This run uses the IHP SG13G2 PDK with a modified .lib file. The gates' delay, capacitance and power values were changed, so the results differ from those of the original IHP SG13G2. The other PDK files (.lef, .gds, wire RC) are unchanged.

File: src/rtl/overlap_accumulate.sv
// Carry-less overlap accumulator: XORs SEG partial products at H-bit offsets into one
// (SEG+1)*H-1 bit result, with an optional Karatsuba middle-term correction (SEG=3 only).
module overlap_accumulate #(
   parameter int H    = 13,
   parameter int SEG  = 3,
   parameter int KARA = 0
) (
   input  logic                     clk,
   input  logic                     rst,
   input  logic                     flush,
   input  logic                     in_valid,
   output logic                     in_ready,
   input  logic [2*H-2:0]           in_data,
   output logic                     out_valid,
   input  logic                     out_ready,
   output logic [(SEG+1)*H-2:0]     out_data,
   output logic [2:0]               seg_idx
);

   localparam int          OW    = (SEG + 1) * H - 1;
   localparam logic [2:0]  LAST  = 3'(SEG - 1);
   localparam logic [0:0]  S_ACC = 1'b0;
   localparam logic [0:0]  S_OUT = 1'b1;

   logic [0:0]    r_state;
   logic [OW-1:0] r_acc;
   logic [2:0]    r_seg;
   logic [OW-1:0] w_term;
   logic          w_accept;
   logic          w_take;

   function automatic logic [OW-1:0] place(input logic [2*H-2:0] d, input int off);
      place = OW'(d) << off;
   endfunction

   assign in_ready  = (r_state == S_ACC) && !rst;
   assign out_valid = (r_state == S_OUT) && !rst;
   assign out_data  = rst ? '0 : r_acc;
   assign seg_idx   = rst ? 3'd0 : r_seg;
   assign w_accept  = in_valid && in_ready;
   assign w_take    = out_valid && out_ready;

   // Karatsuba: low and high products also fold into the middle term at offset H.
   always_comb begin
      w_term = place(in_data, int'(r_seg) * H);
      if (KARA == 1 && (r_seg == 3'd0 || r_seg == 3'd2))
         w_term = w_term ^ place(in_data, H);
   end

   always_ff @(posedge clk) begin
      if (rst || flush) begin
         r_state <= S_ACC;
         r_acc   <= '0;
         r_seg   <= 3'd0;
      end else begin
         case (r_state)
            S_ACC: begin
               if (w_accept) begin
                  r_acc <= r_acc ^ w_term;
                  if (r_seg == LAST) begin
                     r_seg   <= 3'd0;
                     r_state <= S_OUT;
                  end else begin
                     r_seg <= r_seg + 3'd1;
                  end
               end
            end
            default: begin
               if (w_take) begin
                  r_acc   <= '0;
                  r_state <= S_ACC;
               end
            end
         endcase
      end
   end

endmodule

File: config.mk
export PLATFORM = ihp-sg13g2
export DESIGN_NAME = overlap_accumulate
export DESIGN_NICKNAME = d
export VERILOG_FILES = /design/src/rtl/overlap_accumulate.sv
export SDC_FILE = /design/constraint.sdc
export NUM_CORES = 1
export LEC_CHECK = 0
export BUFFER_PORTS_ARGS = -buffer_cell sg13g2_buf_2
export CORE_MARGIN = 20
export CORE_UTILIZATION = 45
export DETAILED_ROUTE_END_ITERATION = 10
export LIB_FILES = /design/modified/sg13g2_stdcell_typ_1p20V_25C.lib
export PLACE_DENSITY = 0.71
export SYNTH_ARGS = -nofsm -noshare
export SYNTH_HDL_FRONTEND = slang
export SYNTH_SLANG_ARGS = --single-unit
File: constraint.sdc
create_clock -name clk -period 0.8 [get_ports clk]
set_input_delay 0.16 -clock clk [delete_from_list [all_inputs] [get_ports clk]]
set_output_delay 0.16 -clock clk [all_outputs]
set_load 0.05 [all_outputs]
File: ihp-sg13g2_excerpts/config.mk
# Some lines of ihp-sg13g2/config.mk
# The design's config.mk overrides what is set with ?=.
export DONT_USE_CELLS += \
sg13g2_lgcp_1 \
sg13g2_sighold \
sg13g2_slgcp_1 \
sg13g2_dfrbp_2
export MIN_ROUTING_LAYER    ?= Metal2
export MAX_ROUTING_LAYER    ?= Metal5
File: ihp-sg13g2_excerpts/tech.lef
# Some lines of ihp-sg13g2/lef/sg13g2_tech.lef
LAYER Metal1
  TYPE ROUTING ;
  DIRECTION HORIZONTAL ;
  PITCH 0.42 ;
  WIDTH 0.16 ;
END Metal1
LAYER Metal2
  TYPE ROUTING ;
  DIRECTION VERTICAL ;
  PITCH 0.48 ;
  WIDTH 0.20 ;
END Metal2
LAYER Metal3
  TYPE ROUTING ;
  DIRECTION HORIZONTAL ;
  PITCH 0.42 ;
  WIDTH 0.20 ;
END Metal3
LAYER Metal4
  TYPE ROUTING ;
  DIRECTION VERTICAL ;
  PITCH 0.48 ;
  WIDTH 0.20 ;
END Metal4
LAYER Metal5
  TYPE ROUTING ;
  DIRECTION HORIZONTAL ;
  PITCH 0.42 ;
  WIDTH 0.20 ;
END Metal5
# Some lines of ihp-sg13g2/lef/sg13g2_stdcell.lef
SITE CoreSite
  CLASS CORE ;
  SIZE 0.48 BY 3.78 ;
END CoreSite
File: ihp-sg13g2_excerpts/setRC.tcl
# Some lines of ihp-sg13g2/setRC.tcl
# Resistance in kohm and capacitance in pF, per um of wire. Final timing uses extracted values instead.
set_layer_rc -layer Metal2 -resistance 2.53519E-03 -capacitance 1.69121E-04
set_layer_rc -layer Metal3 -resistance 1.54329E-03 -capacitance 1.82832E-04
set_layer_rc -layer Metal4 -resistance 6.31424E-04 -capacitance 1.66454E-04
set_layer_rc -layer Metal5 -resistance 6.84051E-04 -capacitance 8.57431E-05
set_wire_rc -signal -resistance 2.07259E-03 -capacitance 1.73072E-04
set_wire_rc -clock -resistance 2.48603E-03 -capacitance 1.44812E-04
File: ihp-sg13g2_excerpts/modified/cells.lib
/* modified .lib: these are not the original PDK's values */
/* Excerpt of the modified library that the flow read. It holds, for a selection of cell families,
   the type with the most total area after synthesis of run 1. It also covers part of the worst
   setup path after synthesis of run 1. Delay tables are given for some arcs of that path, cut to
   the rows and columns near its slews and loads. Where several tables fit an arc's edges, the
   slowest sets its delay; tables that set no delay on this path are left out. Further tables are
   examples, with their first few index points only. Other cells, attributes and tables are omitted.
   */
/* /design/modified/sg13g2_stdcell_typ_1p20V_25C.lib (modified) */
library (sg13g2_stdcell_typ_1p20V_25C) {
  delay_model : table_lookup;
  capacitive_load_unit (1,pf);
  leakage_power_unit : "1pW";
  time_unit : "1ns";
  voltage_unit : "1V";
  nom_voltage : 1.2;
  power_lut_template (POWER_7x7ds1) {
    variable_1 : input_transition_time;
    variable_2 : total_output_net_capacitance;
  }
  lu_table_template (TIMING_DELAY_7x7ds1) {
    variable_1 : input_net_transition;
    variable_2 : total_output_net_capacitance;
  }
  power_lut_template (passive_POWER_7x1ds1) {
    variable_1 : input_transition_time;
  }
  cell (sg13g2_a21oi_1) {
    area : 9.072;
    cell_leakage_power : 169.426;
    pin (Y) {
      direction : "output";
      function : "!((A1*A2)+B1)";
      timing () {
        related_pin : "B1";
        timing_sense : negative_unate;
        timing_type : combinational;
        when : "(A1 * !A2)";
        cell_fall (TIMING_DELAY_7x7ds1) {
          index_1 ("0.0186, 0.0966");
          index_2 ("0.001, 0.0234");
          values ( \
            "0.0138019, 0.0460989", \
            "0.0273101, 0.0747243" \
          );
        }
      }
    }
    pin (A1) {
      direction : "input";
      capacitance : 0.0022303;
    }
    pin (A2) {
      direction : "input";
      capacitance : 0.00225662;
    }
    pin (B1) {
      direction : "input";
      capacitance : 0.00212993;
    }
  }
  cell (sg13g2_and2_1) {
    area : 9.072;
    cell_leakage_power : 192.654;
    pin (X) {
      direction : "output";
      function : "(A*B)";
      timing () {
        related_pin : "A";
        timing_sense : positive_unate;
        timing_type : combinational;
        cell_rise (TIMING_DELAY_7x7ds1) {
          index_1 ("0.0186, 0.0966, 0.174");
          index_2 ("0.001, 0.0234, 0.039");
          values ( \
            "0.0563529, 0.11482, 0.151967", \
            "0.0837141, 0.143008, 0.180091", \
            "0.101669, 0.161666, 0.198941" \
          );
        }
      }
    }
    pin (A) {
      direction : "input";
      capacitance : 0.00195777;
    }
    pin (B) {
      direction : "input";
      capacitance : 0.00195281;
    }
  }
  cell (sg13g2_buf_1) {
    area : 7.2576;
    pin (X) {
      direction : "output";
      function : "A";
      timing () {
        related_pin : "A";
        timing_sense : positive_unate;
        timing_type : combinational;
        cell_fall (TIMING_DELAY_7x7ds1) {
          index_1 ("0.0186, 0.0966");
          index_2 ("0.001, 0.0234");
          values ( \
            "0.0347809, 0.0712081", \
            "0.0564177, 0.0938098" \
          );
        }
      }
    }
    pin (A) {
      direction : "input";
      capacitance : 0.00226339;
    }
  }
  cell (sg13g2_buf_2) {
    area : 9.072;
    cell_leakage_power : 172.468;
    pin (X) {
      direction : "output";
      function : "A";
    }
    pin (A) {
      direction : "input";
      capacitance : 0.00261926;
    }
  }
  cell (sg13g2_dfrbpq_1) {
    area : 48.9888;
    cell_leakage_power : 678.986;
    pin (Q) {
      direction : "output";
      function : "IQ";
      timing () {
        related_pin : "CLK";
        timing_sense : non_unate;
        timing_type : rising_edge;
        cell_rise (TIMING_DELAY_7x7ds1) {
          index_1 ("0.0186, 0.0966, 0.174");
          index_2 ("0.001, 0.0234");
          values ( \
            "0.0859716, 0.121856", \
            "0.106636, 0.142836", \
            "0.120754, 0.156888" \
          );
        }
      }
    }
    pin (CLK) {
      direction : "input";
      capacitance : 0.00288047;
      internal_power () {
        rise_power (passive_POWER_7x1ds1) {
          index_1 ("0.0186, 0.0966");
          values ( \
            "0.00994212, 0.00959445" \
          );
        }
      }
    }
    pin (D) {
      direction : "input";
      capacitance : 0.0014764;
    }
    pin (RESET_B) {
      direction : "input";
      capacitance : 0.00529013;
    }
    ff (IQ,IQN) {
      clear : "RESET_B'";
      clocked_on : "CLK";
      next_state : "D";
    }
  }
  cell (sg13g2_inv_1) {
    area : 5.4432;
    cell_leakage_power : 55.4428;
    pin (Y) {
      direction : "output";
      function : "!(A)";
      timing () {
        related_pin : "A";
        timing_sense : negative_unate;
        timing_type : combinational;
        cell_rise (TIMING_DELAY_7x7ds1) {
          index_1 ("0.0186, 0.0966, 0.174");
          index_2 ("0.001, 0.0234, 0.039");
          values ( \
            "0.013984, 0.0577299, 0.0871332", \
            "0.0270867, 0.0866177, 0.117193", \
            "0.0336323, 0.1095, 0.143641" \
          );
        }
      }
    }
    pin (A) {
      direction : "input";
      capacitance : 0.0025807;
    }
  }
  cell (sg13g2_mux2_1) {
    area : 18.144;
    cell_leakage_power : 339.948;
    pin (X) {
      direction : "output";
      function : "(!S*A0)+(S*A1)";
      timing () {
        related_pin : "A0";
        timing_sense : positive_unate;
        timing_type : combinational;
        cell_rise (TIMING_DELAY_7x7ds1) {
          index_1 ("0.0186, 0.0966, 0.174");
          index_2 ("0.001, 0.0234");
          values ( \
            "0.0451022, 0.0854183", \
            "0.0653764, 0.105882", \
            "0.0791729, 0.120189" \
          );
        }
      }
    }
    pin (A0) {
      direction : "input";
      capacitance : 0.00233566;
    }
    pin (A1) {
      direction : "input";
      capacitance : 0.00242307;
    }
    pin (S) {
      direction : "input";
      capacitance : 0.00424226;
    }
  }
  cell (sg13g2_nand2_1) {
    area : 7.2576;
    cell_leakage_power : 77.1833;
    pin (Y) {
      direction : "output";
      function : "!(A*B)";
      timing () {
        related_pin : "B";
        timing_sense : negative_unate;
        timing_type : combinational;
        cell_fall (TIMING_DELAY_7x7ds1) {
          index_1 ("0.3294, 0.6408, 1.263");
          index_2 ("0.001, 0.0234, 0.039");
          values ( \
            "0.0840231, 0.225303, 0.294562", \
            "0.10622, 0.297838, 0.383152", \
            "0.137761, 0.405084, 0.517271" \
          );
        }
      }
    }
    pin (A) {
      direction : "input";
      capacitance : 0.00207787;
    }
    pin (B) {
      direction : "input";
      capacitance : 0.00214425;
    }
  }
  cell (sg13g2_nor2_1) {
    area : 7.2576;
    cell_leakage_power : 82.9235;
    pin (Y) {
      direction : "output";
      function : "!(A+B)";
      internal_power () {
        related_pin : "B";
        rise_power (POWER_7x7ds1) {
          index_1 ("0.0186, 0.0966, 0.174");
          index_2 ("0.001, 0.0234, 0.039");
          values ( \
            "0.00178203, 0.00211535, 0.00211735", \
            "0.00171549, 0.00191327, 0.00194161", \
            "0.00183842, 0.00189563, 0.00191082" \
          );
        }
      }
    }
    pin (A) {
      direction : "input";
      capacitance : 0.00261498;
    }
    pin (B) {
      direction : "input";
      capacitance : 0.00251039;
    }
  }
  cell (sg13g2_nor3_1) {
    area : 9.072;
    pin (Y) {
      direction : "output";
      function : "!(A+B+C)";
      timing () {
        related_pin : "B";
        timing_sense : negative_unate;
        timing_type : combinational;
        cell_rise (TIMING_DELAY_7x7ds1) {
          index_1 ("0.0186, 0.0966, 0.174, 0.3294");
          index_2 ("0.001, 0.0234");
          values ( \
            "0.0627693, 0.237745", \
            "0.084905, 0.263027", \
            "0.0989322, 0.286117", \
            "0.117428, 0.330199" \
          );
        }
      }
    }
    pin (A) {
      direction : "input";
      capacitance : 0.00258944;
    }
    pin (B) {
      direction : "input";
      capacitance : 0.00259914;
    }
    pin (C) {
      direction : "input";
      capacitance : 0.00249293;
    }
  }
  cell (sg13g2_o21ai_1) {
    area : 9.072;
    cell_leakage_power : 193.759;
    pin (Y) {
      direction : "output";
      function : "!((A1+A2)*B1)";
      timing () {
        related_pin : "A1";
        timing_sense : negative_unate;
        timing_type : combinational;
        cell_rise (TIMING_DELAY_7x7ds1) {
          index_1 ("0.0186, 0.0966");
          index_2 ("0.001, 0.0234");
          values ( \
            "0.0380997, 0.127467", \
            "0.0543485, 0.145938" \
          );
        }
      }
    }
    pin (A1) {
      direction : "input";
      capacitance : 0.0023938;
    }
    pin (A2) {
      direction : "input";
      capacitance : 0.00237183;
    }
    pin (B1) {
      direction : "input";
      capacitance : 0.00227884;
    }
  }
  cell (sg13g2_or2_1) {
    area : 9.072;
    cell_leakage_power : 86.1713;
    pin (X) {
      direction : "output";
      function : "(A+B)";
      timing () {
        related_pin : "A";
        timing_sense : positive_unate;
        timing_type : combinational;
        cell_rise (TIMING_DELAY_7x7ds1) {
          index_1 ("0.0186, 0.0966");
          index_2 ("0.001, 0.0234");
          values ( \
            "0.0496027, 0.10766", \
            "0.0823068, 0.140825" \
          );
        }
      }
    }
    pin (A) {
      direction : "input";
      capacitance : 0.00209844;
    }
    pin (B) {
      direction : "input";
      capacitance : 0.00195255;
    }
  }
  cell (sg13g2_tiehi) {
    area : 7.2576;
    cell_leakage_power : 77.2279;
    pin (L_HI) {
      direction : "output";
      function : "1";
    }
  }
  cell (sg13g2_xnor2_1) {
    area : 14.5152;
    cell_leakage_power : 165.552;
    pin (Y) {
      direction : "output";
      function : "!(A^B)";
      timing () {
        related_pin : "A";
        timing_sense : non_unate;
        timing_type : combinational;
        cell_rise (TIMING_DELAY_7x7ds1) {
          index_1 ("0.0186, 0.0966");
          index_2 ("0.001, 0.0234, 0.039");
          values ( \
            "0.0299179, 0.102528, 0.151991", \
            "0.0450658, 0.120221, 0.169883" \
          );
        }
      }
      internal_power () {
        related_pin : "B";
        rise_power (POWER_7x7ds1) {
          index_1 ("0.0186, 0.0966, 0.174");
          index_2 ("0.001, 0.0234");
          values ( \
            "0.00676146, 0.00673336", \
            "0.00647485, 0.00660885", \
            "0.00647959, 0.0066207" \
          );
        }
      }
    }
    pin (A) {
      direction : "input";
      capacitance : 0.00477852;
    }
    pin (B) {
      direction : "input";
      capacitance : 0.00432506;
    }
  }
}
(results with the modified .lib)
== Yosys cells after proc, flatten, opt, wreduce, memory -nomap -nowiden ==
Index checks and enable logic that the tools add are counted.

* Bitwise gates (word level): 2
* Equality and inequality tests: 2
* Add/sub/neg operators: 1
* Shift-type cells: 1
* $mul: 1
* Reductions and logical operators: 9
* Muxes and demuxes: 10

{| class="wikitable"
|+ Operators with widths
! kind !! number
|-
| $mux 51 || 4
|-
| $shl 25x7->51 || 1
|-
| $xor 51x51->51 || 1
|-
| $mul 3x4->7 const B || 1
|-
| $mux 3 || 2
|-
| $logic_and 1x1->1 || 4
|-
| $mux 1 || 4
|-
| $reduce_and 2->1 || 2
|-
| $add 3x1->3 const B || 1
|-
| $eq 3x2->1 const B || 1
|-
| $ne 2x1->1 const B || 1
|-
| $reduce_bool 2->1 || 1
|-
| $logic_not 1->1 || 1
|-
| $logic_or 1x1->1 || 1
|-
| $not 1->1 || 1
|}

* Input port bits: 30
* Word-level logic and storage cells: 29
* Register bits after elaboration: 55

== Longest topological paths before layout ==
Gate-level depths: netlist of run 1.

* Word-level depth: 5
* Mapped depth: 9

== Worst setup path after synthesis of run 1 ==
No wires, ideal clock.

* Kind: input to register
* Start: input port rst
* End: register r_seg[0]
* Path buffers: 1
* Setup slack: -0.082 ns
* Setup time: 0.065 ns
* Data required time: 0.735 ns
* Cell stages on the path: 6
* Arrival: 0.817 ns
* Path through: buf_1 nor2_1 nand2_1 nor3_1 a21oi_1 nor2_1

* Word-level cells in the longest chain between the ends: 4
* Elaborated cells on any way between the ends: 5
* Classes of those cells: reduce/logical: 5

{| class="wikitable"
|+ Ends and longest elaborated chain
! what !! line !! text
|-
| start: declaration || 9 || <nowiki>input logic rst,</nowiki>
|-
| $logic_not 1->1 || 36 || <nowiki>assign in_ready = (r_state == S_ACC) && !rst;</nowiki>
|-
| $logic_and 1x1->1 || 36 ||
|-
| via in_ready || 12 || <nowiki>output logic in_ready,</nowiki>
|-
| $logic_and 1x1->1 || 40 || <nowiki>assign w_accept = in_valid && in_ready;</nowiki>
|-
| $reduce_and 2->1 (no source line) || n/a ||
|-
| end signal: assignment || 64 || <nowiki>r_seg <= r_seg + 3'd1;</nowiki>
|-
| end: declaration || 27 || <nowiki>logic [2:0] r_seg;</nowiki>
|}

The timed path passes the listed nets, and every way through them passes these cells.
A chain may end at the register's enable or synchronous reset.

== Worst setup path after layout of run 1 ==
* Start: register r_state
* End: register r_acc[10]

* Word-level cells in the longest chain between the ends: 5
* Elaborated cells on any way between the ends: 9
* Classes of those cells: eq/ne: 1; mux: 1; bitwise: 1; reduce/logical: 6

{| class="wikitable"
|+ Ends and longest elaborated chain
! what !! line !! text
|-
| start: declaration || 25 || <nowiki>logic [0:0] r_state;</nowiki>
|-
| start signal: assignment || 52 || <nowiki>r_state <= S_ACC;</nowiki>
|-
| start signal: assignment || 62 || <nowiki>r_state <= S_OUT;</nowiki>
|-
| start signal: assignment || 71 || <nowiki>r_state <= S_ACC;</nowiki>
|-
| $not 1->1 (no source line) || n/a ||
|-
| $logic_and 1x1->1 || 36 ||
|-
| $logic_and 1x1->1 || 40 ||
|-
| $reduce_bool 2->1 (no source line) || n/a ||
|-
| $reduce_and 2->1 (no source line) || n/a ||
|-
| end signal: assignment || 59 || <nowiki>r_acc <= r_acc ^ w_term;</nowiki>
|-
| end: declaration || 26 || <nowiki>logic [OW-1:0] r_acc;</nowiki>
|}

Parallel ways exist; a longest one is shown, timed or not.

== Cells and area after synthesis of run 1, for the excerpt's cell types ==
{| class="wikitable"
|+ Instances and area
! cell type !! number !! area of all instances (µm²)
|-
| dfrbpq_1 || 55 || 2694.4
|-
| nor2_1 || 85 || 616.9
|-
| xnor2_1 || 40 || 580.6
|-
| mux2_1 || 23 || 417.3
|-
| a21oi_1 || 19 || 172.4
|-
| buf_2 || 16 || 145.2
|-
| nand2_1 || 14 || 101.6
|-
| nor3_1 || 9 || 81.6
|-
| buf_1 || 11 || 79.8
|-
| o21ai_1 || 8 || 72.6
|-
| and2_1 || 6 || 54.4
|-
| inv_1 || 6 || 32.7
|-
| or2_1 || 2 || 18.1
|-
| tiehi || 1 || 7.3
|-
| other types (19) || 149 || 1781.2
|-
| all cells || 444 || 6856.1
|}

== Slew, load and delay along the worst setup path after synthesis of run 1 ==
No wires, ideal clock.

* Kind: input to register
* Arrival at the input port: 0.1600 ns

{| class="wikitable"
|+ Arc by arc
! cell type !! arc !! edges !! input transition (ns) !! fanout !! output load (pF) !! arc delay (ns) !! arrival at the output (ns)
|-
| buf_1 || A -> X || fall -> fall || 0.0000 || 4 || 0.0093 || 0.0431 || 0.2031
|-
| nor2_1 || B -> Y || fall -> rise || 0.0252 || 3 || 0.0545 || 0.3079 || 0.5110
|-
| nand2_1 || B -> Y || rise -> fall || 0.4019 || 4 || 0.0098 || 0.1493 || 0.6602
|-
| nor3_1 || B -> Y || fall -> rise || 0.1040 || 1 || 0.0022 || 0.0957 || 0.7559
|-
| a21oi_1 || B1 -> Y || rise -> fall || 0.0667 || 1 || 0.0024 || 0.0248 || 0.7807
|-
| nor2_1 || B -> Y || fall -> rise || 0.0274 || 1 || 0.0015 || 0.0359 || 0.8166
|}

* Arrival: 0.8166 ns
* Data required time: 0.7348 ns
* Setup slack: -0.0818 ns

(results with the modified .lib)
==> metrics.md, run 1 <==
| Metric | Value |
|---|---|
| Max-fanout violation count | `0` |
| Post-Place Setup Slack | `-58.22 ps` |
| Outcome | `finished clean` |
| Final Setup Violations | `0` |
| Startpoint Class | `register` |
| Final Util | `0.5970` |
| Final global-route overflow total | `0` |
| Worst setup slack after layout | `28.68 ps` |
| IO Pins | `86` |
| Max Cap Viol | `0` |
| Commonest non-fill, non-tap cells in the layout | `buf_2, nor2_1, nor2b_1` |
| ANT nets after route | `0` |
| DP Area | `8310 sq um` |
| Row count | `31` |
| Share of cells above drive strength 1 | `0.2441` |
| Hold Crit Class | `in2reg` |
| First-pass GRT wire length | `23890 um` |
| Die H | `163.4 um` |
| Register area share after synthesis | `0.3930` |
| Placer congestion estimate | `0.5351` |
| Reg2reg setup slack | `30 ps` |
| Port-buffer cells | `85` |
| Critical path's most frequent cell | `buf_2` |
| Total core area | `14400 sq um` |
| Tmin final | `771.3 ps` |
| Worst stage delay on the critical path | `150 ps` |
| WP data required | `890 ps` |
| Synth top area cells | `dfrbpq_1, nor2_1, xnor2_1, nor2b_1, mux2_1` |
| Worst IR Drop VDD | `16.26 mV` |
| Drt pass-1 iters | `4` |
| Final Cell Area | `8597 sq um` |
| DP HPWL | `13240 um` |
| Filler instances | `836` |
| CP max-delay cell | `nor4_1` |
| Most common cell after layout, fill and taps aside | `buf_2` |
| CTS Buffer Depth | `2` |
| Vias in the first global route | `3594` |
| Final WL | `15890 um` |
| Initial antenna violation count | `0` |
| Worst slew pin tran | `173.8 ps` |
| Number of H-tree levels | `3` |
| Vias per inst | `5.463` |
| CTS root buffer | `buf_4` |
| Crit Path Max Fanout | `7` |
| Initial core utilization | `0.4762` |
| Die area | `26710 sq um` |
| # Taps | `0` |
| Die width | `163.4 um` |
| Cell Area, Synth | `6857 sq um` |
| WL per Instance | `25.02 um` |
| WS Path Type | `reg2reg` |
| CTS clk-pin slew, worst paths | `30 ps` |
| Ant. Diodes | `0` |
| Via count | `3469` |
| Final Hold Vio Count | `0` |
| Slew Viols, Final | `0` |
| Largest net degree at the start of global routing | `9` |
| CTS sink count | `55` |
| Clk_skew | `6.513 ps` |
| Area growth, synth to finish | `25.38%` |
| Top-area cell type share of the netlist area | `0.3930` |
| Fin crit share | `0.9642` |
| Synthesis Warnings | `1` |
| CP cell instances | `mux2_1, nand3b_1, buf_2, buf_2, nor4_1, xnor2_1, nor2_1` |
| Critical Path Sink Type | `register` |
| Post-Syn Instances | `444` |
| Maximum clock rate | `1296 MHz` |
| Prevailing post-synth register cell | `dfrbpq_1` |
| Post-synth top area cell | `dfrbpq_1` |
| GR Util All Layers | `0.08033` |
| Leak Pwr | `502.9 nW` |
| Synthesized area per cell | `15.44 sq um` |
| DRC viols | `0` |
| Library cells used by synthesis | `33` |
| Slew headroom | `0.9307` |
| TNS Setup | `0 ps` |
| CTS tree | `built` |
| Worst skew pair latency | `150 ps` |
| Final net count | `666` |
| PD cells | `599.0 nW/um^2` |
| Iteration-0 DRC Markers | `175` |
| Yosys reg bits | `55` |
| Num CTS Buffers | `9` |
| Critical Path AT | `860 ps` |
cells in the mapped netlist (7+ instances only):
library cell	number
xnor2_1	40
nand2_2	7
nor2b_1	63
a22oi_1	14
nor3_1	9
nand2_1	14
o21ai_1	8
a21oi_1	19
buf_1	11
dfrbpq_1	55
nor2_1	85
buf_2	16
xor2_1	13
mux2_1	23
per-stage QoR:
stage | instances | hold WS (ps) | total power, W
final | 635 | 152.4 | 0.005149
after global routing | 635 | 145.5 | 0.005315
after CTS | 632 | 143.4 | 0.005161
after detailed placement | 622 | 168.7 | 0.004010
after global placement | 622 | 166.6 | 0.003999
after floorplan | 498 | 161.2 | 0.003782
path summary, 6_finish.rpt:
check / end / cells past startpoint / from
max: r_acc[10]$_SDFFE_PP0P_ / 7 / r_state$_SDFF_PP0_
min: r_state$_SDFF_PP0_ / 3 / out_ready
max reg2reg: r_acc[10]$_SDFFE_PP0P_ / 7 / r_state$_SDFF_PP0_
min reg2reg: r_acc[14]$_SDFFE_PP0P_ / 2 / r_acc[14]$_SDFFE_PP0P_
kinds of logic (layout without fill, tap and decap cells):
| family | after synthesis | in the layout | share of synthesized area |
|---|---|---|---|
| compound gates | 50 | 50 | 0.07587 |
| xor+xnor | 53 | 53 | 0.1122 |
| buf+inv | 41 | 178 | 0.05743 |
| flops | 55 | 55 | 0.3930 |
| mux | 28 | 28 | 0.08865 |
| other cells | 1 | 55 | 0.001059 |
| simple gates | 216 | 216 | 0.2718 |
power by group:
group | switching (W) | internal, W
Sequential | 0.0000132 | 0.00339
Combinational | 0.000339 | 0.000262
Clock | 0.000616 | 0.000531
timing repair:
item,in CTS,in global routing
resized for setup,8,20
hold buffers,0,0
pin swaps,0,5
setup buffers,0,3
setup endpoints to repair,5,36
area by class of cell:
class	count	area, sq um	share of cell area
sequential	55	2698	0.3138
multi-input combinational	347	3816	0.4439
inverter	7	45.36	0.005276
clock buffer	10	139.7	0.01625
tie	55	399.2	0.04643
timing repair buffer	161	1499	0.1743
registers in the layout, indices dropped and copies added, names as in the netlist:
signal / count
r_seg: 3
r_acc: 51
r_state: 1
routing by layer:
| metal | track usage | wire length, um | vias up |
|---|---|---|---|
| Metal4 | 0 | 737 | 2 |
| Metal1 | - | - | 1832 |
| Metal3 | 0.1259 | 6964 | 98 |
| Metal5 | 0 | 12 | - |
| Metal2 | 0.2045 | 8172 | 1537 |
critical path, delay by kind of cell (launching register included):
family | cells | cell delay (ps)
xor+xnor | 1 | 70
buf+inv | 2 | 170
flops | 1 | 110
mux | 1 | 80
simple gates | 3 | 290
(Power assumes the default switching activity.)
==> run 2, diff against run 1 <==
- ABC_AREA: default -> 1
- PLACE_DENSITY: 0.71 -> 0.68
(results with the modified .lib)
==> run 2 against run 1 <==
Net effect:
- the flow now finishes with violations (negative setup slack)
- final area up 37%
- count of clock-buffer cells in the layout unchanged
- sequential share of layout area down 8.4 points
- die area up 23%
- critical endpoint is now r_acc[13]$_SDFFE_PP0P_
- largest power group unchanged
- highest routed layer unchanged
==> metrics.md, run 2 <==
| Metric | Value |
|---|---|
| Outcome | `complete, but fails checks (was finished clean)` |
| Failing checks | `negative setup slack` |
| Worst slew pin tran | `139.7 ps (was 173.8 ps)` |
| Number of H-tree levels | `3 (unchanged)` |
| Register area share after synthesis | `0.3007 (was 0.3930)` |
| Reg2reg setup slack | `-40 ps (was 30 ps)` |
| Post-synth top area cell | `dfrbpq_1 (unchanged)` |
| IO Pins | `86 (unchanged)` |
| CTS hold repair buffers | `0 (unchanged)` |
| Synth top area cells | `dfrbpq_1, o21ai_1, a21oi_1, a21oi_2, nand2_1 (was dfrbpq_1, nor2_1, xnor2_1, nor2b_1, mux2_1)` |
| WS Path Type | `reg2reg (unchanged)` |
| Most common cell in the synthesized netlist | `o21ai_1 (was nor2_1)` |
| Worst Path Buf+Inv | `5 (was 2)` |
| Placer congestion estimate | `0.5738 (was 0.5351)` |
| DRC viols | `0 (unchanged)` |
| Critical Path AT | `880 ps (was 860 ps)` |
| Startpoint Class | `register (unchanged)` |
| Critical Path Sink Type | `register (unchanged)` |
| Via count | `5876 (was 3469)` |
| Final net count | `985 (was 666)` |
| Final WL | `24680 um (was 15890 um)` |
| Cell Area, Synth | `8960 sq um (was 6857 sq um)` |
| Crit Path Max Fanout | `7 (unchanged)` |
| CTS root buffer | `buf_8 (was buf_4)` |
| Final Hold Vio Count | `0 (unchanged)` |
| Leak Pwr | `680.7 nW (was 502.9 nW)` |
| Unrepaired setup endpoints after global routing | `yes` |
| WP data required | `850 ps (was 890 ps)` |
| Post-Syn Instances | `693 (was 444)` |
| Hold Path Sink | `r_acc[21]$_SDFFE_PP0P_ (was r_state$_SDFF_PP0_)` |
| Vias in the first global route | `5635 (was 3594)` |
| Worst skew pair latency | `110 ps (was 150 ps)` |
| Cell family with most CP delay | `compound AO/OA/AOI/OAI gates (was simple AND/OR/NAND/NOR gates)` |
| Metal2 Usage GRT | `0.2464 (was 0.2045)` |
| Hold Path Depth | `1 (was 3)` |
| Vias per inst | `6.159 (was 5.463)` |
| Max-fanout violation count | `0 (unchanged)` |
| Prevailing post-synth register cell | `dfrbpq_1 (unchanged)` |
| Worst stage delay on the critical path | `140 ps (was 150 ps)` |
| CTS tree | `built (unchanged)` |
| Ant. Diodes | `0 (unchanged)` |
| Slew headroom | `0.9443 (was 0.9307)` |
| Drt pass-1 iters | `5 (was 4)` |
| GR Util Metal3 | `0.1462 (was 0.1259)` |
| Top-area cell type share of the netlist area | `0.3007 (was 0.3930)` |
| Tmin final | `837.5 ps (was 771.3 ps)` |
| ANT nets after route | `0 (unchanged)` |
| Global route hottest layer | `Metal2 (unchanged)` |
| Worst setup slack after layout | `-37.54 ps (was 28.68 ps)` |
| GR Layer Usage Metal4 | `0.007768 (was 0)` |
| Overall Power | `0.006196 W (was 0.005149 W)` |
| Ranking of synthesized cells by instance count | `o21ai_1, a21oi_1, nand2_1 (was nor2_1, nor2b_1, dfrbpq_1)` |
| Library cells used by synthesis | `32 (was 33)` |
| CTS clk-pin slew, worst paths | `20 ps (was 30 ps)` |
| # Taps | `0 (unchanged)` |
| Row count | `36 (was 31)` |
| Worst R2R End | `r_acc[13]$_SDFFE_PP0P_ (was r_acc[10]$_SDFFE_PP0P_)` |
| CP max-delay cell | `dfrbpq_2 (was nor4_1)` |
| Port-buffer cells | `85 (unchanged)` |
| Hold_sp | `r_acc[21]$_SDFFE_PP0P_ (was out_ready)` |
| Final Cell Area | `11740 sq um (was 8597 sq um)` |
| PD cells | `528.0 nW/um^2 (was 599.0 nW/um^2)` |
| Largest net degree at the start of global routing | `9 (unchanged)` |
| Die H | `181.1 um (was 163.4 um)` |
| Initial core utilization | `0.4681 (was 0.4762)` |
| Clk_skew | `4.146 ps (was 6.513 ps)` |
| Most common cell after layout, fill and taps aside | `o21ai_1 (was buf_2)` |
| Iteration-0 DRC Markers | `422 (was 175)` |
| R2R Path Start | `r_seg[0]$_SDFFE_PP0P_ (was r_state$_SDFF_PP0_)` |
| CTS Buffer Depth | `2 (unchanged)` |
| Total core area | `19140 sq um (was 14400 sq um)` |
| CTS sink count | `55 (unchanged)` |
| Slew Viols, Final | `0 (unchanged)` |
| Synthesized area per cell | `12.93 sq um (was 15.44 sq um)` |
| Initial antenna violation count | `0 (unchanged)` |
| Die area | `32800 sq um (was 26710 sq um)` |
| Number of flip-flops in the largest register | `51 (unchanged)` |
| WL per Instance | `25.86 um (was 25.02 um)` |
| GR Util All Layers | `0.09702 (was 0.08033)` |
| Synthesis Warnings | `1 (unchanged)` |
| Yosys reg bits | `55 (unchanged)` |
| Final global-route overflow total | `0 (unchanged)` |
| Final Setup Violations | `18 (was 0)` |
| Num CTS Buffers | `9 (unchanged)` |
| Worst IR Drop VDD | `17.21 mV (was 16.26 mV)` |
| Share of cells above drive strength 1 | `0.3585 (was 0.2441)` |
| Max Cap Viol | `0 (unchanged)` |
| Area growth, synth to finish | `30.98% (was 25.38%)` |
| First-pass GRT wire length | `37270 um (was 23890 um)` |
| Commonest non-fill, non-tap cells in the layout | `o21ai_1, buf_2, a21oi_2 (was buf_2, nor2_1, nor2b_1)` |
| CP cell instances | `nand2_2, inv_4, nor2_2, a22oi_1, buf_8, inv_8, buf_2, a21oi_2, inv_2, o21ai_1, nand2_2, o21ai_1, a21oi_1 (was mux2_1, nand3b_1, buf_2, buf_2, nor4_1, xnor2_1, nor2_1)` |
| Largest registers | `r_acc: 51 flops, r_seg: 3 flops, r_state: 1 flops (unchanged)` |
| Die width | `181.1 um (was 163.4 um)` |
| Fin crit share | `1.047 (was 0.9642)` |
| Hold Crit Class | `reg2reg (was in2reg)` |
| Maximum clock rate | `1194 MHz (was 1296 MHz)` |
| Register-to-Register Path Depth | `13 (was 7)` |
| Largest Register | `r_acc (unchanged)` |
| DP Area | `10570 sq um (was 8310 sq um)` |
| DP HPWL | `20310 um (was 13240 um)` |
## run 2: cell count changes after synthesis, moves of 13 or more
cell | before | now
o21ai_1 | 8 | 156
a21oi_1 | 19 | 145
nand2_1 | 14 | 69
nor2_1 | 85 | 39
xnor2_1 | 40 | 1
a21oi_2 | 0 | 37
nor2b_1 | 63 | 35
inv_1 | 6 | 32
mux2_1 | 23 | 0
xor2_1 | 13 | 0
## run 2: timing repair
action,in CTS,in global routing
gates resized for setup,16,128
setup buffers,2,23
endpoints found under the setup margin,33,44
endpoints found under the hold margin,0,0
pin swaps,8,61
## run 2: per-layer routing
metal,wire [um],vias up
Metal1,-,2910
Metal2,12330,2663
Metal3,10210,291
Metal4,2110,12
Metal5,23,-
## run 2: final cells by class
cell class	instances	area [sq um]
Tie cell	55	399.2
Inverter	44	333.9
Timing Repair Buffer	243	2500
Multi-Input combinational cell	547	5581
Fill cell	1080	7403
Clock buffer	10	221.4
Sequential cell	55	2700
## run 2: logic make-up after synthesis
logic type / after synthesis / synth area share
AO/OA/AOI/OAI: 344 / 0.3730
XOR/XNOR: 1 / 0.001620
buffers and inverters: 90 / 0.1247
flip-flops: 55 / 0.3007
other: 1 / 0.0008101
AND/OR/NAND/NOR: 202 / 0.1991
## run 2: worst max-delay path by stage
stage | slack [ps] | from | end | cells after the start
after detailed placement | -40 | r_seg[0]$_SDFFE_PP0P_ | r_acc[14]$_SDFFE_PP0P_ | 11
final | -40 | r_seg[0]$_SDFFE_PP0P_ | r_acc[13]$_SDFFE_PP0P_ | 13
after global routing | -90 | r_seg[0]$_SDFFE_PP0P_ | r_acc[13]$_SDFFE_PP0P_ | 13
after global placement | -20 | r_seg[1]$_SDFFE_PP0P_ | r_acc[40]$_SDFFE_PP0P_ | 11
after floorplan | -80 | rst | r_acc[3]$_SDFFE_PP0P_ | 11
after CTS | 0.2 | r_seg[1]$_SDFFE_PP0P_ | r_acc[17]$_SDFFE_PP0P_ | 11
## run 2: power by group
part	switching, W	internal (W)
Combinational	0.000612	0.000461
Sequential	0.0000141	0.00340
Clock	0.000679	0.00103
## run 2: through the flow
stage / hold WS [ps] / util / setup WS (ps) / setup TNS (ps) / cells
global placement: 141.9 / 0.5524 / -21.04 / -54.25 / 919
detailed placement: 144.7 / 0.5524 / -44.92 / -502.7 / 919
finish: 146.3 / 0.6132 / -37.54 / -290.9 / 954
CTS: 148.2 / 0.5684 / 0.1675 / 0 / 931
global route: 155.1 / 0.6132 / -94.80 / -1938 / 954
floorplan: 135.5 / - / -79.15 / -745.8 / 747
==> run 3, diff against run 2 <==
- clock period: 0.8 -> 0.95 ns (I/O delays scaled with it)
(results with the modified .lib)
==> run 3 against run 2 <==
Net effect:
- the flow now finishes without violations
- final area down 13%
- utilization down 7.8 points
- count of clock-buffer cells in the layout unchanged
- non-clock buffer count down 73
- setup slack better by 110 ps
- largest cell class unchanged
- fmax down 4.9%
- critical path type unchanged
- clock skew about the same
- first-iteration DRC count down 13%
==> metrics.md, run 3 (same netlist as run 2, synthesis figures left out) <==
| Metric | Value |
|---|---|
| IO Pins | `86 (unchanged)` |
| Worst skew pair latency | `110 ps (about the same)` |
| Maximum clock rate | `1135 MHz (was 1194 MHz)` |
| Drt pass-1 iters | `4 (was 5)` |
| CTS root buffer | `buf_8 (unchanged)` |
| P_int | `0.003977 W (was 0.004890 W)` |
| Row count | `36 (unchanged)` |
| End of the critical path | `r_acc[29]$_SDFFE_PP0P_ (was r_acc[13]$_SDFFE_PP0P_)` |
| Max-fanout violation count | `0 (unchanged)` |
| Leak Pwr | `769.8 nW (was 680.7 nW)` |
| Slew headroom | `0.9224 (was 0.9443)` |
| Critical Path Sink Type | `register (unchanged)` |
| Num CTS Buffers | `9 (unchanged)` |
| Iteration-0 DRC Markers | `369 (was 422)` |
| Sw Ratio | `0.2063 (was 0.2107)` |
| Die area | `32800 sq um (unchanged)` |
| Area growth, synth to finish | `14.30% (was 30.98%)` |
| Switch Pwr | `0.001034 W (was 0.001306 W)` |
| Sequential fraction of design power | `0.573 (was 0.551)` |
| Die width | `181.1 um (unchanged)` |
| CTS sink count | `55 (unchanged)` |
| Unrepaired setup endpoints after global routing | `no (was yes)` |
| Slew Viols, Final | `0 (unchanged)` |
| Clk pwr share | `0.289 (was 0.276)` |
| Worst stage delay on the critical path | `110 ps (was 140 ps)` |
| Tmin final | `881.0 ps (was 837.5 ps)` |
| PD cells | `489.4 nW/um^2 (was 528.0 nW/um^2)` |
| Via count | `5469 (was 5876)` |
| Crit Path Max Fanout | `8 (was 7)` |
| Largest Register | `r_acc (unchanged)` |
| Reg2reg setup slack | `70 ps (was -40 ps)` |
| Critical Path AT | `930 ps (was 880 ps)` |
| Final Hold Vio Count | `0 (unchanged)` |
| Total core area | `19140 sq um (unchanged)` |
| WL per Instance | `24.98 um (was 25.86 um)` |
| Hold_sp | `r_acc[34]$_SDFFE_PP0P_ (was r_acc[21]$_SDFFE_PP0P_)` |
| Commonest non-fill, non-tap cells in the layout | `o21ai_1, a21oi_1, buf_2 (was o21ai_1, buf_2, a21oi_2)` |
| Vias per inst | `6.208 (was 6.159)` |
| Final WL | `22010 um (was 24680 um)` |
| TNS Setup | `0 ps (was -290.9 ps)` |
| Worst IR Drop VDD | `7.824 mV (was 17.21 mV)` |
| Part of the power in combinational logic | `0.138 (was 0.173)` |
| CTS tree | `built (unchanged)` |
| Hold Path Depth | `1 (unchanged)` |
| Critical path origin | `r_seg[2]$_SDFFE_PP0P_ (was r_seg[0]$_SDFFE_PP0P_)` |
| Ant. Diodes | `0 (unchanged)` |
| Largest net degree at the start of global routing | `9 (unchanged)` |
| Hold Crit Class | `reg2reg (unchanged)` |
| Final Util | `0.5351 (was 0.6132)` |
| Final global-route overflow total | `0 (unchanged)` |
| # Taps | `0 (unchanged)` |
| Worst R2R End | `r_acc[29]$_SDFFE_PP0P_ (was r_acc[13]$_SDFFE_PP0P_)` |
| Share of cells above drive strength 1 | `0.2384 (was 0.3585)` |
| Worst slew pin tran | `194.6 ps (was 139.7 ps)` |
| Outcome | `finished clean (was complete, but fails checks)` |
| CP max-delay cell | `buf_1 (was dfrbpq_2)` |
| Most common cell after layout, fill and taps aside | `o21ai_1 (unchanged)` |
| CTS Buffer Depth | `2 (unchanged)` |
| CTS clk-pin slew, worst paths | `20 ps (about the same)` |
| GR Util All Layers | `0.08923 (was 0.09702)` |
| First-pass GRT wire length | `34390 um (was 37270 um)` |
| Largest registers | `r_acc: 51 flops, r_seg: 3 flops, r_state: 1 flops (unchanged)` |
| Placer congestion estimate | `0.5358 (was 0.5738)` |
| Initial core utilization | `0.4681 (unchanged)` |
| WP data required | `1000 ps (was 850 ps)` |
| Vias in the first global route | `5340 (was 5635)` |
| R2R Path Start | `r_seg[2]$_SDFFE_PP0P_ (was r_seg[0]$_SDFFE_PP0P_)` |
| Port-buffer cells | `85 (unchanged)` |
| CTS hold repair buffers | `0 (unchanged)` |
| CP cell instances | `buf_1, buf_1, inv_1, a21oi_1, inv_1, o21ai_1, buf_2, buf_1, a21oi_1, o21ai_1, o21ai_1, nor2_2 (was nand2_2, inv_4, nor2_2, a22oi_1, buf_8, inv_8, buf_2, a21oi_2, inv_2, o21ai_1, nand2_2, o21ai_1, a21oi_1)` |
| Startpoint Class | `register (unchanged)` |
| ANT nets after route | `0 (unchanged)` |
| Register-to-Register Path Depth | `12 (was 13)` |
| Initial antenna violation count | `0 (unchanged)` |
| Number of flip-flops in the largest register | `51 (unchanged)` |
| Final net count | `912 (was 985)` |
| WS Path Type | `reg2reg (unchanged)` |
| Number of H-tree levels | `3 (unchanged)` |
| Die H | `181.1 um (unchanged)` |
| DRC viols | `0 (unchanged)` |
| Max Cap Viol | `0 (unchanged)` |
| Fin crit share | `0.9273 (was 1.047)` |
| Final Setup Violations | `0 (was 18)` |
| DP HPWL | `18440 um (was 20310 um)` |
| Clk_skew | `4.041 ps (was 4.146 ps)` |
[run 3: cell types whose count changed in the layout (fill, tap and decap cells not counted), sizes merged]
cell  delta
buf     -73
[run 3: worst min path at each step]
stage                              to
2_1_floorplan  r_acc[10]$_SDFFE_PP0P_
3_3_place_gp   r_acc[21]$_SDFFE_PP0P_
3_5_place_dp   r_acc[34]$_SDFFE_PP0P_
4_1_cts        r_acc[34]$_SDFFE_PP0P_
5_1_grt        r_acc[32]$_SDFFE_PP0P_
6_report       r_acc[34]$_SDFFE_PP0P_
[run 3: power by group through the flow]
stage               clock network (W)  logic (W)  registers, W
finish                        0.00145   0.000690       0.00287
global route                  0.00157   0.000759       0.00287
CTS                           0.00148   0.000667       0.00287
detailed placement                  0   0.000665       0.00289
global placement                    0   0.000652       0.00289
floorplan                           0   0.000509       0.00289
[run 3: layer usage]
metal / track usage / wire length [um]
Metal4: 0.001772 / 1383
Metal2: 0.2373 / 11550
Metal5: 0 / 55
Metal3: 0.1304 / 9022
[run 3: area by class of cell]
| cell class | count | area (sq um) |
|---|---|---|
| fillers | 1190 | 8898 |
| multi-input cells | 547 | 5178 |
| flip-flops and latches | 55 | 2698 |
| repair buffers | 170 | 1421 |
| tie cells | 55 | 399.2 |
| inverters | 44 | 323.0 |
| clock buffers | 10 | 221.4 |
[run 3: what timing repair did]
item | CTS | global route
setup buffers | 0 | 3
gates resized for setup | 0 | 14
endpoints found under the setup margin | 0 | 30
[run 3: stage by stage]
step | setup slack, ps | instance area (sq um) | total power, W | cells | hold slack [ps]
global route | 0.5878 | 10240 | 0.005201 | 881 | 151.3
CTS | 34.19 | 10170 | 0.005022 | 878 | 146.8
detailed placement | 46.50 | 9945 | 0.003556 | 868 | 142.4
global placement | 69.36 | 9945 | 0.003542 | 868 | 141.2
finish | 69.04 | 10240 | 0.005012 | 881 | 144.5
floorplan | 40.85 | 9351 | 0.003398 | 747 | 135.5
[run 3: worst max-delay path, delay by kind of cell, from the launching register on]
family | cells | cell delay (ps)
and+or+nand+nor | 1 | 40
buffers and inverters | 6 | 430
AOI/OAI and AO/OA | 5 | 240
DFF | 1 | 100
